This run uses the ASAP7 PDK with modified .lib files. The gates' delay, capacitance and power values were changed, so the results differ from those of the original ASAP7. The other PDK files (.lef, .gds, wire RC) are unchanged.

==> config.mk <==
export PLATFORM = asap7
export DESIGN_NAME = serial_subtractor_nbit
export DESIGN_NICKNAME = d
export VERILOG_FILES = /design/src/rtl/serial_subtractor_nbit.sv
export SDC_FILE = /design/constraint.sdc
export NUM_CORES = 1
export LEC_CHECK = 0
export ABC_AREA = 1
export ABC_CLOCK_PERIOD_IN_PS = 410
export BUFFER_PORTS_ARGS = -buffer_cell BUFx3_ASAP7_75t_R
export CORE_MARGIN = 1.2
export CORE_UTILIZATION = 60
export CORNER = WC
export CTS_BUF_LIST = BUFx4_ASAP7_75t_R BUFx8_ASAP7_75t_R
export CTS_CLUSTER_SIZE = 16
export DETAILED_ROUTE_END_ITERATION = 6
export GPL_TIMING_DRIVEN = 1
export PLACE_DENSITY = 0.91
export SYNTH_ARGS = -nofsm -noshare
export SYNTH_HDL_FRONTEND = slang
export SYNTH_SLANG_ARGS = --single-unit
export WC_NLDM_LIB_FILES = /design/modified/asap7sc7p5t_AO_RVT_SS_nldm_211120.lib /design/modified/asap7sc7p5t_INVBUF_RVT_SS_nldm_220122.lib /design/modified/asap7sc7p5t_OA_RVT_SS_nldm_211120.lib /design/modified/asap7sc7p5t_SIMPLE_RVT_SS_nldm_211120.lib /design/modified/asap7sc7p5t_SEQ_RVT_SS_nldm_220123.lib
==> constraint.sdc <==
# times in ps, capacitances in fF
create_clock -name clk -period 410 [get_ports clk]
set_clock_uncertainty 15 [all_clocks]
set_input_delay 20.5 -clock clk [delete_from_list [all_inputs] [get_ports clk]]
set_output_delay 20.5 -clock clk [all_outputs]
set_load 10 [all_outputs]
==> src/rtl/serial_subtractor_nbit.sv <==
// serial_subtractor_nbit: bit-serial unsigned a - b, one result bit per clock, LSB first.
// Define SERIAL_SUB_SAT_EN to clamp diff to 0 when a < b (borrow still reports 1).
module serial_subtractor_nbit #(
    parameter int N = 10
) (
    input  logic         clk,
    input  logic         rst,
    input  logic         start,
    input  logic [N-1:0] a,
    input  logic [N-1:0] b,
    output logic         busy,
    output logic         done,
    output logic [N-1:0] diff,
    output logic         borrow
);
    localparam int CW = $clog2(N);
    typedef enum logic [1:0] {IDLE, RUN, DONE} state_t;
    state_t r_state, w_next;
    logic [N-1:0]  r_a, r_b, r_res, w_res, w_diff_fin;
    logic [CW-1:0] r_cnt;
    logic          r_bor, w_d, w_bout, w_last;
    assign w_d    = r_a[0] ^ r_b[0] ^ r_bor;
    assign w_bout = (~r_a[0] & r_b[0]) | (~(r_a[0] ^ r_b[0]) & r_bor);
    assign w_res  = {w_d, r_res[N-1:1]};
    assign w_last = r_cnt == CW'(N - 1);
`ifdef SERIAL_SUB_SAT_EN
    assign w_diff_fin = w_bout ? '0 : w_res;
`else
    assign w_diff_fin = w_res;
`endif
    always_comb begin
        w_next = r_state;
        w_next = (r_state == IDLE) ? (start ? RUN : IDLE) :
                 (r_state == RUN)  ? (w_last ? DONE : RUN) : IDLE;
    end
    always_ff @(posedge clk or posedge rst) begin
        if (rst) r_state <= IDLE;
        else     r_state <= w_next;
    end
    // Outputs are loaded on the final RUN edge so they are valid as DONE is entered.
    always_ff @(posedge clk or posedge rst) begin
        if (rst) begin
            r_a    <= '0;
            r_b    <= '0;
            r_res  <= '0;
            r_cnt  <= '0;
            r_bor  <= 1'b0;
            diff   <= '0;
            borrow <= 1'b0;
        end else if (r_state == IDLE && start) begin
            r_a   <= a;
            r_b   <= b;
            r_res <= '0;
            r_cnt <= '0;
            r_bor <= 1'b0;
        end else if (r_state == RUN) begin
            r_a   <= r_a >> 1;
            r_b   <= r_b >> 1;
            r_res <= w_res;
            r_bor <= w_bout;
            r_cnt <= r_cnt + CW'(1);
            if (w_last) begin
                diff   <= w_diff_fin;
                borrow <= w_bout;
            end
        end
    end
    assign busy = r_state != IDLE;
    assign done = r_state == DONE;
endmodule

==> asap7_excerpts/config.mk <==
# Some lines of asap7/config.mk
# The design's config.mk overrides what is set with ?=.
export DONT_USE_CELLS          = *x1p*_ASAP7* *xp*_ASAP7*
export DONT_USE_CELLS          += SDF* ICG*
export IO_PLACER_H             ?= M4
export IO_PLACER_V             ?= M5
export MIN_ROUTING_LAYER       ?= M2
export MIN_CLK_ROUTING_LAYER   ?= M4
export MAX_ROUTING_LAYER       ?= M7
==> asap7_excerpts/tech.lef <==
# Some lines of asap7/lef/asap7_tech_1x_201209.lef
LAYER M1
  TYPE ROUTING ;
  DIRECTION VERTICAL ;
  PITCH 0.036 ;
  WIDTH 0.018 ;
END M1
LAYER M2
  TYPE ROUTING ;
  DIRECTION HORIZONTAL ;
  WIDTH 0.018 ;
  PITCH 0.045 0.036 ;
END M2
LAYER M3
  TYPE ROUTING ;
  DIRECTION VERTICAL ;
  PITCH 0.036 ;
  WIDTH 0.018 ;
END M3
LAYER M4
  TYPE ROUTING ;
  DIRECTION HORIZONTAL ;
  PITCH 0.048 ;
  WIDTH 0.024 ;
END M4
LAYER M5
  TYPE ROUTING ;
  DIRECTION VERTICAL ;
  PITCH 0.048 ;
  WIDTH 0.024 ;
END M5
LAYER M6
  TYPE ROUTING ;
  DIRECTION HORIZONTAL ;
  PITCH 0.064 ;
  WIDTH 0.032 ;
END M6
LAYER M7
  TYPE ROUTING ;
  DIRECTION VERTICAL ;
  PITCH 0.064 ;
  WIDTH 0.032 ;
  TYPE ROUTING ;
  DIRECTION VERTICAL ;
END M7
# Some lines of asap7/lef/asap7sc7p5t_28_R_1x_220121a.lef
SITE asap7sc7p5t
  CLASS CORE ;
  SIZE 0.054 BY 0.270 ;
END asap7sc7p5t
==> asap7_excerpts/setRC.tcl <==
# Some lines of asap7/setRC.tcl
# kohm/um and fF/um, for estimates until the routed wires are extracted.
set_layer_rc -layer M2 -resistance 4.62311E-02 -capacitance 1.84542E-01
set_layer_rc -layer M3 -resistance 3.63251E-02 -capacitance 1.53955E-01
set_layer_rc -layer M4 -resistance 2.03083E-02 -capacitance 1.89434E-01
set_layer_rc -layer M5 -resistance 1.93005E-02 -capacitance 1.71593E-01
set_layer_rc -layer M6 -resistance 1.18619E-02 -capacitance 1.76146E-01
set_layer_rc -layer M7 -resistance 1.25311E-02 -capacitance 1.47030E-01
set_wire_rc -signal -resistance 3.23151E-02 -capacitance 1.73323E-01
set_wire_rc -clock -resistance 5.13971E-02 -capacitance 1.44549E-01
==> asap7_excerpts/modified/cells.lib <==
/* modified .lib: these are not the original PDK's values */
/* Excerpt of the modified library that the flow read. Cells: for some kinds of gate, the type with
   the most total area after synthesis of run 1. It also covers part of the worst setup path after
   layout of run 1. Delay tables are given for some arcs of that path, cut to the rows and columns
   near its slews and loads. Of an arc's conditions, only those that set its delay on the path are
   kept. Further tables are examples, with their first few index points only. Units and nominal
   conditions, the same in each file, are given once. Other cells, attributes and tables are
   omitted. */
/* /design/modified/asap7sc7p5t_AO_RVT_SS_nldm_211120.lib (modified) */
library (asap7sc7p5t_AO_RVT_SS_nldm_211120) {
  delay_model : table_lookup;
  capacitive_load_unit (1,ff);
  leakage_power_unit : "1pW";
  time_unit : "1ps";
  voltage_unit : "1V";
  nom_voltage : 0.63;
  lu_table_template (delay_template_7x7_x1) {
    variable_1 : input_net_transition;
    variable_2 : total_output_net_capacitance;
  }
  power_lut_template (power_template_7x7_x1) {
    variable_1 : input_transition_time;
    variable_2 : total_output_net_capacitance;
  }
  cell (AO22x1_ASAP7_75t_R) {
    area : 0.13122;
    pin (Y) {
      direction : output;
      function : "(A1 * A2) + (B1 * B2)";
      max_capacitance : 46.08;
      timing () {
        related_pin : "B1";
        timing_sense : positive_unate;
        timing_type : combinational;
        when : "(!A1 * A2 * B2)";
        cell_rise (delay_template_7x7_x1) {
          index_1 ("40, 80, 160");
          index_2 ("0.72, 1.44");
          values ( \
            "41.2872, 47.4166", \
            "49.4522, 55.7735", \
            "61.2641, 67.8707" \
          );
        }
      }
    }
    pin (A1) {
      direction : input;
      capacitance : 0.305725;
    }
    pin (A2) {
      direction : input;
      capacitance : 0.334998;
    }
    pin (B1) {
      direction : input;
      capacitance : 0.325433;
    }
    pin (B2) {
      direction : input;
      capacitance : 0.347935;
    }
  }
  cell (AOI22x1_ASAP7_75t_R) {
    area : 0.1458;
    leakage_power () {
      value : 2451.76;
    }
    pin (Y) {
      direction : output;
      function : "(!A1 * !B1) + (!A1 * !B2) + (!A2 * !B1) + (!A2 * !B2)";
      max_capacitance : 46.08;
      internal_power () {
        related_pin : "B2";
        when : "(!A1 * !A2 * B1)";
        rise_power (power_template_7x7_x1) {
          index_1 ("5, 10");
          index_2 ("0.72, 1.44, 2.88");
          values ( \
            "0.561338, 0.565014, 0.568047", \
            "0.553564, 0.558452, 0.564306" \
          );
        }
      }
    }
    pin (A1) {
      direction : input;
      capacitance : 0.869137;
    }
    pin (A2) {
      direction : input;
      capacitance : 0.987439;
    }
    pin (B1) {
      direction : input;
      capacitance : 0.792993;
    }
    pin (B2) {
      direction : input;
      capacitance : 0.913748;
    }
  }
}
/* /design/modified/asap7sc7p5t_INVBUF_RVT_SS_nldm_220122.lib (modified) */
library (asap7sc7p5t_INVBUF_RVT_SS_nldm_211120) {
  lu_table_template (delay_template_7x7_x1) {
    variable_1 : input_net_transition;
    variable_2 : total_output_net_capacitance;
  }
  cell (BUFx12f_ASAP7_75t_R) {
    area : 0.26244;
    leakage_power () {
      value : 11881.2;
    }
    pin (Y) {
      direction : output;
      function : "A";
      max_capacitance : 368.64;
    }
    pin (A) {
      direction : input;
      capacitance : 2.067;
    }
  }
  cell (BUFx3_ASAP7_75t_R) {
    area : 0.08748;
    pin (Y) {
      direction : output;
      function : "A";
      max_capacitance : 92.16;
      timing () {
        related_pin : "A";
        timing_sense : positive_unate;
        timing_type : combinational;
        cell_rise (delay_template_7x7_x1) {
          index_1 ("20, 40");
          index_2 ("5.76, 11.52, 23.04");
          values ( \
            "35.3176, 47.2073, 70.5299", \
            "41.6329, 53.5141, 76.8681" \
          );
        }
      }
    }
    pin (A) {
      direction : input;
      capacitance : 0.558322;
    }
  }
  cell (INVx1_ASAP7_75t_R) {
    area : 0.04374;
    leakage_power () {
      value : 905.162;
    }
    pin (Y) {
      direction : output;
      function : "!A";
      max_capacitance : 46.08;
    }
    pin (A) {
      direction : input;
      capacitance : 0.601917;
    }
  }
  cell (INVx3_ASAP7_75t_R) {
    area : 0.0729;
    pin (Y) {
      direction : output;
      function : "!A";
      max_capacitance : 92.16;
      timing () {
        related_pin : "A";
        timing_sense : negative_unate;
        timing_type : combinational;
        cell_rise (delay_template_7x7_x1) {
          index_1 ("80, 160");
          index_2 ("1.44, 2.88, 5.76");
          values ( \
            "20.2205, 27.1233, 37.6942", \
            "26.2125, 35.7969, 50.4302" \
          );
        }
      }
    }
    pin (A) {
      direction : input;
      capacitance : 1.70786;
    }
  }
}
/* /design/modified/asap7sc7p5t_OA_RVT_SS_nldm_211120.lib (modified) */
library (asap7sc7p5t_OA_RVT_SS_nldm_211120) {
  lu_table_template (delay_template_7x7_x1) {
    variable_1 : input_net_transition;
    variable_2 : total_output_net_capacitance;
  }
  cell (OAI22x1_ASAP7_75t_R) {
    area : 0.1458;
    leakage_power () {
      value : 3324.6;
    }
    pin (Y) {
      direction : output;
      function : "(!A1 * !A2) + (!B1 * !B2)";
      max_capacitance : 46.08;
      timing () {
        related_pin : "A1";
        timing_sense : negative_unate;
        timing_type : combinational;
        cell_rise (delay_template_7x7_x1) {
          index_1 ("5, 10, 20");
          index_2 ("0.72, 1.44");
          values ( \
            "21.4786, 28.1254", \
            "23.1429, 29.862", \
            "26.4255, 33.1117" \
          );
        }
      }
    }
    pin (A1) {
      direction : input;
      capacitance : 0.996237;
    }
    pin (A2) {
      direction : input;
      capacitance : 1.13604;
    }
    pin (B1) {
      direction : input;
      capacitance : 0.909176;
    }
    pin (B2) {
      direction : input;
      capacitance : 1.04885;
    }
  }
}
/* /design/modified/asap7sc7p5t_SIMPLE_RVT_SS_nldm_211120.lib (modified) */
library (asap7sc7p5t_SIMPLE_RVT_SS_nldm_211120) {
  lu_table_template (delay_template_7x7_x1) {
    variable_1 : input_net_transition;
    variable_2 : total_output_net_capacitance;
  }
  power_lut_template (power_template_7x7_x1) {
    variable_1 : input_transition_time;
    variable_2 : total_output_net_capacitance;
  }
  cell (AND2x2_ASAP7_75t_R) {
    area : 0.08748;
    leakage_power () {
      value : 4245.9;
    }
    pin (Y) {
      direction : output;
      function : "(A * B)";
      max_capacitance : 92.16;
      timing () {
        related_pin : "A";
        timing_sense : positive_unate;
        timing_type : combinational;
        cell_rise (delay_template_7x7_x1) {
          index_1 ("5, 10, 20");
          index_2 ("1.44, 2.88, 5.76");
          values ( \
            "29.4649, 35.3729, 45.7787", \
            "30.9497, 36.8548, 47.2679", \
            "33.6774, 39.5641, 49.974" \
          );
        }
      }
    }
    pin (A) {
      direction : input;
      capacitance : 0.447496;
    }
    pin (B) {
      direction : input;
      capacitance : 0.490388;
    }
  }
  cell (FAx1_ASAP7_75t_R) {
    area : 0.20412;
    leakage_power () {
      value : 4770.96;
    }
    pin (CON) {
      direction : output;
      function : "(!A * !B) + (!A * !CI) + (!B * !CI)";
      max_capacitance : 46.08;
      timing () {
        related_pin : "A";
        timing_sense : negative_unate;
        timing_type : combinational;
        cell_rise (delay_template_7x7_x1) {
          index_1 ("5, 10");
          index_2 ("0.72, 1.44");
          values ( \
            "26.7022, 35.2445", \
            "28.2619, 36.8304" \
          );
        }
      }
    }
    pin (SN) {
      direction : output;
      function : "(A * B * !CI) + (A * !B * CI) + (!A * B * CI) + (!A * !B * !CI)";
      max_capacitance : 46.08;
    }
    pin (A) {
      direction : input;
      capacitance : 1.79912;
    }
    pin (B) {
      direction : input;
      capacitance : 1.96855;
    }
    pin (CI) {
      direction : input;
      capacitance : 1.49383;
    }
  }
  cell (NAND2x1_ASAP7_75t_R) {
    area : 0.08748;
    leakage_power () {
      value : 1886.82;
    }
    pin (Y) {
      direction : output;
      function : "(!A) + (!B)";
      max_capacitance : 46.08;
      timing () {
        related_pin : "A";
        timing_sense : negative_unate;
        timing_type : combinational;
        cell_rise (delay_template_7x7_x1) {
          index_1 ("5, 10, 20");
          index_2 ("0.72, 1.44");
          values ( \
            "14.7943, 19.4853", \
            "16.4193, 21.1507", \
            "19.9158, 24.6184" \
          );
        }
      }
      internal_power () {
        related_pin : "B";
        rise_power (power_template_7x7_x1) {
          index_1 ("5, 10, 20");
          index_2 ("0.72, 1.44");
          values ( \
            "0.230703, 0.237919", \
            "0.221228, 0.230263", \
            "0.21387, 0.218744" \
          );
        }
      }
    }
    pin (A) {
      direction : input;
      capacitance : 0.813911;
    }
    pin (B) {
      direction : input;
      capacitance : 0.813511;
    }
  }
  cell (NOR2x1_ASAP7_75t_R) {
    area : 0.08748;
    leakage_power () {
      value : 2245.2;
    }
    pin (Y) {
      direction : output;
      function : "(!A * !B)";
      max_capacitance : 46.08;
      timing () {
        related_pin : "A";
        timing_sense : negative_unate;
        timing_type : combinational;
        cell_rise (delay_template_7x7_x1) {
          index_1 ("5, 10, 20");
          index_2 ("0.72, 1.44");
          values ( \
            "12.5502, 16.7353", \
            "14.0191, 18.2353", \
            "16.562, 20.8096" \
          );
        }
      }
    }
    pin (A) {
      direction : input;
      capacitance : 1.02482;
    }
    pin (B) {
      direction : input;
      capacitance : 1.04166;
    }
  }
  cell (OR2x2_ASAP7_75t_R) {
    area : 0.08748;
    leakage_power () {
      value : 2249.83;
    }
    pin (Y) {
      direction : output;
      function : "(A) + (B)";
      max_capacitance : 92.16;
      timing () {
        related_pin : "A";
        timing_sense : positive_unate;
        timing_type : combinational;
        cell_rise (delay_template_7x7_x1) {
          index_1 ("5, 10, 20");
          index_2 ("1.44, 2.88, 5.76");
          values ( \
            "34.4561, 41.4648, 54.1499", \
            "36.9434, 43.9455, 56.6705", \
            "41.6563, 48.6403, 61.3348" \
          );
        }
      }
    }
    pin (A) {
      direction : input;
      capacitance : 0.515607;
    }
    pin (B) {
      direction : input;
      capacitance : 0.530635;
    }
  }
  cell (TIEHIx1_ASAP7_75t_R) {
    area : 0.04374;
    leakage_power () {
      value : 1.63635;
    }
    pin (H) {
      direction : output;
      function : "1";
    }
  }
}
/* /design/modified/asap7sc7p5t_SEQ_RVT_SS_nldm_220123.lib (modified) */
library (asap7sc7p5t_SEQ_RVT_SS_nldm_220123) {
  lu_table_template (delay_template_7x7) {
    variable_1 : input_net_transition;
    variable_2 : total_output_net_capacitance;
  }
  power_lut_template (passive_power_template_7x1) {
    variable_1 : input_transition_time;
  }
  cell (DFFASRHQNx1_ASAP7_75t_R) {
    area : 0.37908;
    leakage_power () {
      value : 8249.04;
    }
    pin (QN) {
      direction : output;
      function : "IQN";
      max_capacitance : 46.08;
      timing () {
        related_pin : "CLK";
        timing_sense : non_unate;
        timing_type : rising_edge;
        cell_fall (delay_template_7x7) {
          index_1 ("20, 40");
          index_2 ("1.44, 2.88, 5.76");
          values ( \
            "113.323, 130.225, 154.674", \
            "121.539, 138.453, 162.885" \
          );
        }
      }
    }
    pin (CLK) {
      direction : input;
      capacitance : 0.468701;
      internal_power () {
        when : "(!D * !RESETN * !SETN * !QN)";
        rise_power (passive_power_template_7x1) {
          index_1 ("5, 10");
          values ( \
            "0.316279, 0.313937" \
          );
        }
      }
    }
    pin (D) {
      direction : input;
      capacitance : 0.570036;
    }
    pin (RESETN) {
      direction : input;
      capacitance : 0.760347;
    }
    pin (SETN) {
      direction : input;
      capacitance : 1.10852;
    }
    ff (IQN,IQNN) {
      clear : "!SETN";
      clocked_on : "CLK";
      next_state : "!D";
      preset : "!RESETN";
    }
  }
}
Results with the modified .lib:
# Cells and area after synthesis of run 1, for the excerpt's cell types
[synth_cell_usage]
columns = ["cell", "n", "total_area_um2"]
rows = [
  ["DFFASRHQNx1", 47, 17.817],
  ["NAND2x1", 57, 4.986],
  ["AOI22x1", 18, 2.624],
  ["INVx1", 46, 2.012],
  ["AO22x1", 7, 0.919],
  ["BUFx12f", 2, 0.525],
  ["NOR2x1", 4, 0.350],
  ["BUFx3", 3, 0.262],
  ["FAx1", 1, 0.204],
  ["AND2x2", 2, 0.175],
  ["OAI22x1", 1, 0.146],
  ["OR2x2", 1, 0.087],
  ["INVx3", 1, 0.073],
  ["TIEHIx1", 1, 0.044],
  ["types not in the excerpt (11)", 42, 5.380],
  ["total", 233, 35.604],
]

# Worst setup path after layout of run 1, arc by arc
# With extracted wires. A load is pins plus wire; the timer also models wire resistance, so a delay can differ from the table's value at that load.
[layout_path_start]
path_kind = "register to register"
launch_clock_arrival_ps = 75.5
[layout_path_arcs]
columns = ["cell", "pins", "edges", "input_wire_delay_ps", "input_slew_ps", "load_fF", "arc_delay_ps", "t_out_ps"]
rows = [
  ["DFFASRHQNx1", "CLK->QN", "rise->fall", 0.0, 34.9, 3.86, 144.4, 219.9],
  ["INVx3", "A->Y", "fall->rise", 0.6, 85.0, 4.58, 33.9, 254.3],
  ["AOI21x1", "B->Y", "rise->fall", 0.3, 43.1, 4.63, 40.7, 295.4],
  ["INVx2", "A->Y", "fall->rise", 0.2, 59.0, 1.71, 21.8, 317.5],
  ["BUFx3", "A->Y", "rise->rise", 0.2, 26.4, 15.07, 54.7, 372.4],
  ["AO22x1", "B1->Y", "rise->rise", 3.7, 77.7, 1.24, 53.5, 429.7],
]
[layout_capture]
arrival_ps = 429.8
required_time_ps = 438.0
setup_slack_ps = 8.2

Results with the modified .lib:
==> results of run 1 <==
logic make-up after synthesis:
kind of cell,after synthesis
AO/OA/AOI/OAI,35
AND/OR/NAND/NOR,89
adder cells (fa/ha/maj),1
flip-flops,47
buffers and inverters,60
other,1
timing repair:
action / in CTS / in global routing
setup buffers: 0 / 1
setup endpoints to repair: 0 / 30
hold buffers: 66 / 0
endpoints found under the hold margin: 46 / 0
layout make-up:
cell class,instances,share of cell area [%]
flip-flops and latches,47,37.54
clock buffers,6,1.444
inverters,50,4.793
repair buffers,110,18.49
well taps,54,3.318
tie cells,47,4.332
multi-input cells,125,29.95
clock inverters,1,0.1229
state kept, by name, indices dropped and copies added, names as in the netlist:
name	flops
borrow	1
diff	10
r_state	2
r_bor	1
r_res	9
r_a	10
r_b	10
r_cnt	4
tightest hold or removal path, cell delays in order:
cell,delay [ps]
BUFx2,22
BUFx2,25
BUFx3,23
BUFx2,26
INVx2,35
report_power, final:
part	internal, W	switching, W
clock	0.0000398	0.0000340
combinational	0.000178	0.000190
sequential	0.000246	0.0000186
cell usage after synthesis:
cell type    count
NAND2x1         57
AO22x2           5
OAI21x1          1
NOR2x1           4
BUFx6f           1
BUFx3            3
OR3x1            1
AO21x1           2
OAI22x1          1
AOI22x1         18
OR2x2            1
NOR2x2           1
BUFx4f           1
FAx1             1
NAND2x2         23
INVx3            1
INVx1           46
TIEHIx1          1
AND2x2           2
INVx2            3
AO22x1           7
DFFASRHQNx1     47
BUFx12f          2
AOI21x1          1
BUFx2            3
stage by stage:
stage	hold slack [ps]	cells	utilization, %
final	2.574	440	85.50
after global routing	1.475	440	85.50
after CTS	0.6908	439	85.34
after detailed placement	31.34	366	75.33
after global placement	30.19	366	75.33
after floorplan	6.243	279	-
worst min path at each step:
stage | endpoint | slack, ps
4_1_cts | diff[4] | 0.7
3_3_place_gp | r_a[4] | 30
6_report | diff[4] | 3
3_5_place_dp | r_a[3] | 31
5_1_grt | diff[4] | 1
2_1_floorplan | r_a[0] | 6
layer usage:
layer / part of all wire [%] / vias to the layer above / GRT usage, %
M7: 0 / - / 0
M6: 0 / 0 / 0
M5: 2.9 / 0 / 2.512
M4: 11 / 25 / 2.984
M3: 56 / 194 / 22.30
M2: 29 / 1449 / 19.51
M1: - / 960 / -
==> flow_summary.ini, run 1 <==
[sta]
fmax_mhz = 2489
slew_violations = 0
worstMarginPinSlew_ps = 99.47
setup_ws_ps = 8.215
relSlewSlack_pct = 68.92
hold_violations = 0
tns_ps = 0
rsz0062_at_grt = false
setup_viol = 0
period_needed_ps = 401.8
finalCritPeriodShare_pct = 98.00

[cells_and_area]
syn_to_final_growth_pct = 33.29
final_cell_mix = BUFx2, NAND2x1, DFFASRHQNx1, TIEHIx1, INVx1
fin_nets = 410
final_common_cell = BUFx2
regArea_um2 = 17.82
n_antenna_cell = 0
fillers = 199
fin_area_um2 = 47.46
multi_input_area_um2 = 14.22
drive_gt1_share_pct = 39.90

[drt]
dr.pass1.iters = 4
vias = 2628
wl_per_cell_um = 1.727
drcViolationCount = 0
m4_length_um = 83
ant_nets = 0
wl_m2_um = 224
drt_iter0_drc = 75
wl_um = 760
viasPerCell = 5.973
wl_m3_um = 429

[placement]
post-place-ws_ps = 13.95
portBuffers = 35
routabilityCongestion = 0.5246
dpl.hpwl_um = 428.6
postPlaceCellArea_um2 = 41.82

[synth]
syn-cell-area_um2 = 35.60
synthSimpleGateAreaFrac_pct = 25.80
synthXorXnorAreaFrac_pct = 0
synth_comb_area_leader = simple AND/OR/NAND/NOR gates
avgSynthCellArea_um2 = 0.1528
netlist.area_leader.share_pct = 50.04
synth_cell_types = 25
synthAdderAreaFrac_pct = 0.5733
synth-compound-area-share_pct = 13.55
seq_area_frac_synth_pct = 50.04
synth_top_cells_by_area = DFFASRHQNx1, NAND2x1, NAND2x2
syn_inst = 233
yosysTopAreaCell = DFFASRHQNx1
synth_seq_cells = 47
yosys_warnings = 1

[clocking]
cts-buffers-inserted = 5
clk_transition_reported_paths_ps = 35
cts-resized-gates = 0
cts_tree = built
numClockSinks = 47
cts_root_buf = BUFx4
clockBufferDepth = 2
htree_levels = 2
clkLatencyLatePin_ps = 79

[die]
io_pins = 36
dieArea_um2 = 102.1
design.core.area_um2 = 55.51
fp.dieW_um = 10.10
die_y_um = 10.10
rows = 27
initial_core_util_pct = 64.14

[setup_path]
reg2reg_to = r_bor
required_ps = 438
cp-start-kind = register
setup.worst_path.end = r_bor
path_depth = 5
r2r_cells = 5
crit_fanout = 15
slowest_delay_ps = 144
crit_family = flip-flops
endpoint_kind = register
crit_chain = INVx3 -> AOI21x1 -> INVx2 -> BUFx3 -> AO22x1
critPathKind = reg -> reg
cp-startpoint = r_state[1]
rrSetupSlack_ps = 8
r2r_start = r_state[1]
crit_buf_inv = 3
worstPathArrival_ps = 430
cpMaxStageDelayCell = DFFASRHQNx1

[pwr]
p_total_w = 0.0007065
leakage_nw = 626.3
p_per_area_nw_per_um2 = 14890
ir_drop_mv = 3.797

[outcome]
status = complete, no violations

[global_route]
grt_pass1_vias = 2586
grt_overflow = 0
grt.total_usage_pct = 9.798
grt_pass1_wl_um = 1251
grt_start_max_net_pins = 24

[min_path]
holdCritPathClass = in -> async

[job]
maxCapViolCount = 0
Note: power is estimated with default switching activity, not from simulation.
==> run 2: changes to the inputs <==
--- a/config.mk
+++ b/config.mk
@@ -6,16 +6,16 @@
 export NUM_CORES = 1
 export LEC_CHECK = 0
 export ABC_AREA = 1
-export ABC_CLOCK_PERIOD_IN_PS = 410
+export ABC_CLOCK_PERIOD_IN_PS = 350
 export BUFFER_PORTS_ARGS = -buffer_cell BUFx3_ASAP7_75t_R
 export CORE_MARGIN = 1.2
-export CORE_UTILIZATION = 60
+export CORE_UTILIZATION = 54
 export CORNER = WC
 export CTS_BUF_LIST = BUFx4_ASAP7_75t_R BUFx8_ASAP7_75t_R
 export CTS_CLUSTER_SIZE = 16
 export DETAILED_ROUTE_END_ITERATION = 6
 export GPL_TIMING_DRIVEN = 1
-export PLACE_DENSITY = 0.91
+export PLACE_DENSITY = 0.87
 export SYNTH_ARGS = -nofsm -noshare
 export SYNTH_HDL_FRONTEND = slang
 export SYNTH_SLANG_ARGS = --single-unit
==> constraint.sdc (replaced) <==
# times in ps, capacitances in fF
create_clock -name clk -period 350 [get_ports clk]
set_clock_uncertainty 15 [all_clocks]
set_input_delay 17.5 -clock clk [delete_from_list [all_inputs] [get_ports clk]]
set_output_delay 17.5 -clock clk [all_outputs]
set_load 10 [all_outputs]
Results with the modified .lib:
==> flow_summary.ini, run 2 (same netlist as run 1, synthesis figures left out) <==
[die]
initial_core_util_pct = 56.51
rows = 29
design.core.area_um2 = 63.00
dieArea_um2 = 110.6
fp.dieW_um = 10.52
die_y_um = 10.52
io_pins = 36

[setup_path]
crit_family = flip-flops
worstPathArrival_ps = 381
crit_buf_inv = 2
crit_fanout = 20
crit_chain = BUFx3 -> NAND2x2 -> NOR2x1 -> BUFx6f -> AOI22x1 -> NAND2x1
critPathKind = reg -> reg
slowest_delay_ps = 126
required_ps = 379
endpoint_kind = register
cpMaxStageDelayCell = DFFASRHQNx1
cp-start-kind = register

[pwr]
leakage_nw = 734.4
p_per_area_nw_per_um2 = 17200
p_total_w = 0.0008843
ir_drop_mv = 5.476

[cells_and_area]
drive_gt1_share_pct = 47.17
reg_top3 = diff x10, r_a x10, r_b x10
final_util_pct = 81.60
syn_to_final_growth_pct = 44.39
n_antenna_cell = 0
final_common_cell = BUFx2
final_cell_mix = BUFx2, BUFx3, DFFASRHQNx1, TIEHIx1, INVx1
fin_nets = 430

[global_route]
grt_start_max_net_pins = 27
grt_pass1_vias = 2625
grt_overflow = 0
grt.total_usage_pct = 8.964
grt_pass1_wl_um = 1257

[sta]
setup_ws_ps = -1.158
worstMarginPinSlew_ps = 139.7
setup_viol = 1
slew_violations = 0
hold_violations = 0
rsz0062_at_grt = true
tns_ps = -1.158
finalCritPeriodShare_pct = 100.3
period_needed_ps = 351.2
worst_hold_slack_ps = 10.59
relSlewSlack_pct = 56.35
fmax_mhz = 2848

[clocking]
numClockSinks = 47
clockBufferDepth = 2
cts-buffers-inserted = 5
clkLatencyLatePin_ps = 79
cts_tree = built
clk_transition_reported_paths_ps = 39
htree_levels = 2
cts_root_buf = BUFx4

[min_path]
holdCritPathClass = in -> reg

[outcome]
violations = negative setup slack
status = finished, violations left

[drt]
wl_um = 791
ant_nets = 0
drcViolationCount = 0
dr.pass1.iters = 3
drt_iter0_drc = 34
viasPerCell = 5.692
m4_length_um = 71
wl_m2_um = 240
wl_m3_um = 454
vias = 2647
wl_per_cell_um = 1.701

[placement]
routabilityCongestion = 0.5315
post-place-ws_ps = -1.277
portBuffers = 35
dpl.hpwl_um = 435.3

[job]
maxCapViolCount = 0
[run 2: cell types whose count changed in the layout (fill, tap and decap cells not counted), sizes merged]
cell	before	now
BUF	116	137
[run 2: report_power, final]
part | internal (W) | switching, W
Clock | 0.0000596 | 0.0000414
Sequential | 0.000288 | 0.0000206
Combinational | 0.000239 | 0.000235
Total | 0.000586 | 0.000297
[run 2: repair_timing]
| action | CTS | global route |
|---|---|---|
| gates resized for setup | 5 | 14 |
| hold endpoints to repair | 42 | 0 |
| gates cloned | 0 | 1 |
| setup buffers | 1 | 7 |
| setup endpoints to repair | 12 | 30 |
| pin swaps | 0 | 9 |
| hold buffers | 66 | 0 |
[run 2: final timing paths]
kind	from	to	slack, ps	cells after the start
max	r_state[1]	r_a[0]	-1	6
min	b[1]	r_b[1]	11	6
max reg2reg	r_state[1]	r_a[0]	-1	6
min reg2reg	r_res[1]	diff[0]	97	3
max in group asynchronous	rst	diff[7]	240	6
min in group asynchronous	rst	r_b[2]	11	6
[run 2: cell type report]
type	instances	area, um^2
clock buffer	7	0.8602
timing repair buffer	130	11.49
sequential	47	17.82
fill	201	11.59
inverter	50	2.289
tap	58	1.691
tie	47	2.056
multi-input combinational	125	15.12
clock inverter	1	0.08748
[run 2: per-layer routing]
layer / vias up / share of wire, % / track usage (%)
M1: 1001 / - / -
M2: 1427 / 30 / 17.45
M3: 193 / 57 / 20.68
M4: 26 / 9.0 / 2.521
M5: 0 / 3.0 / 2.539
M6: 0 / 0 / 0
M7: - / 0 / 0
[run 2: worst register-to-register path, stage by stage, from the launching register on]
cell,delay (ps)
DFFASRHQNx1,126
BUFx3,40
NAND2x2,18
NOR2x1,20
BUFx6f,42
AOI22x1,32
NAND2x1,27
[run 2: metrics by stage]
stage,instances,area [um^2]
after floorplan,279,38.36
after global placement,382,44.03
after detailed placement,382,44.03
after CTS,457,50.02
after global routing,465,51.41
final,465,51.41
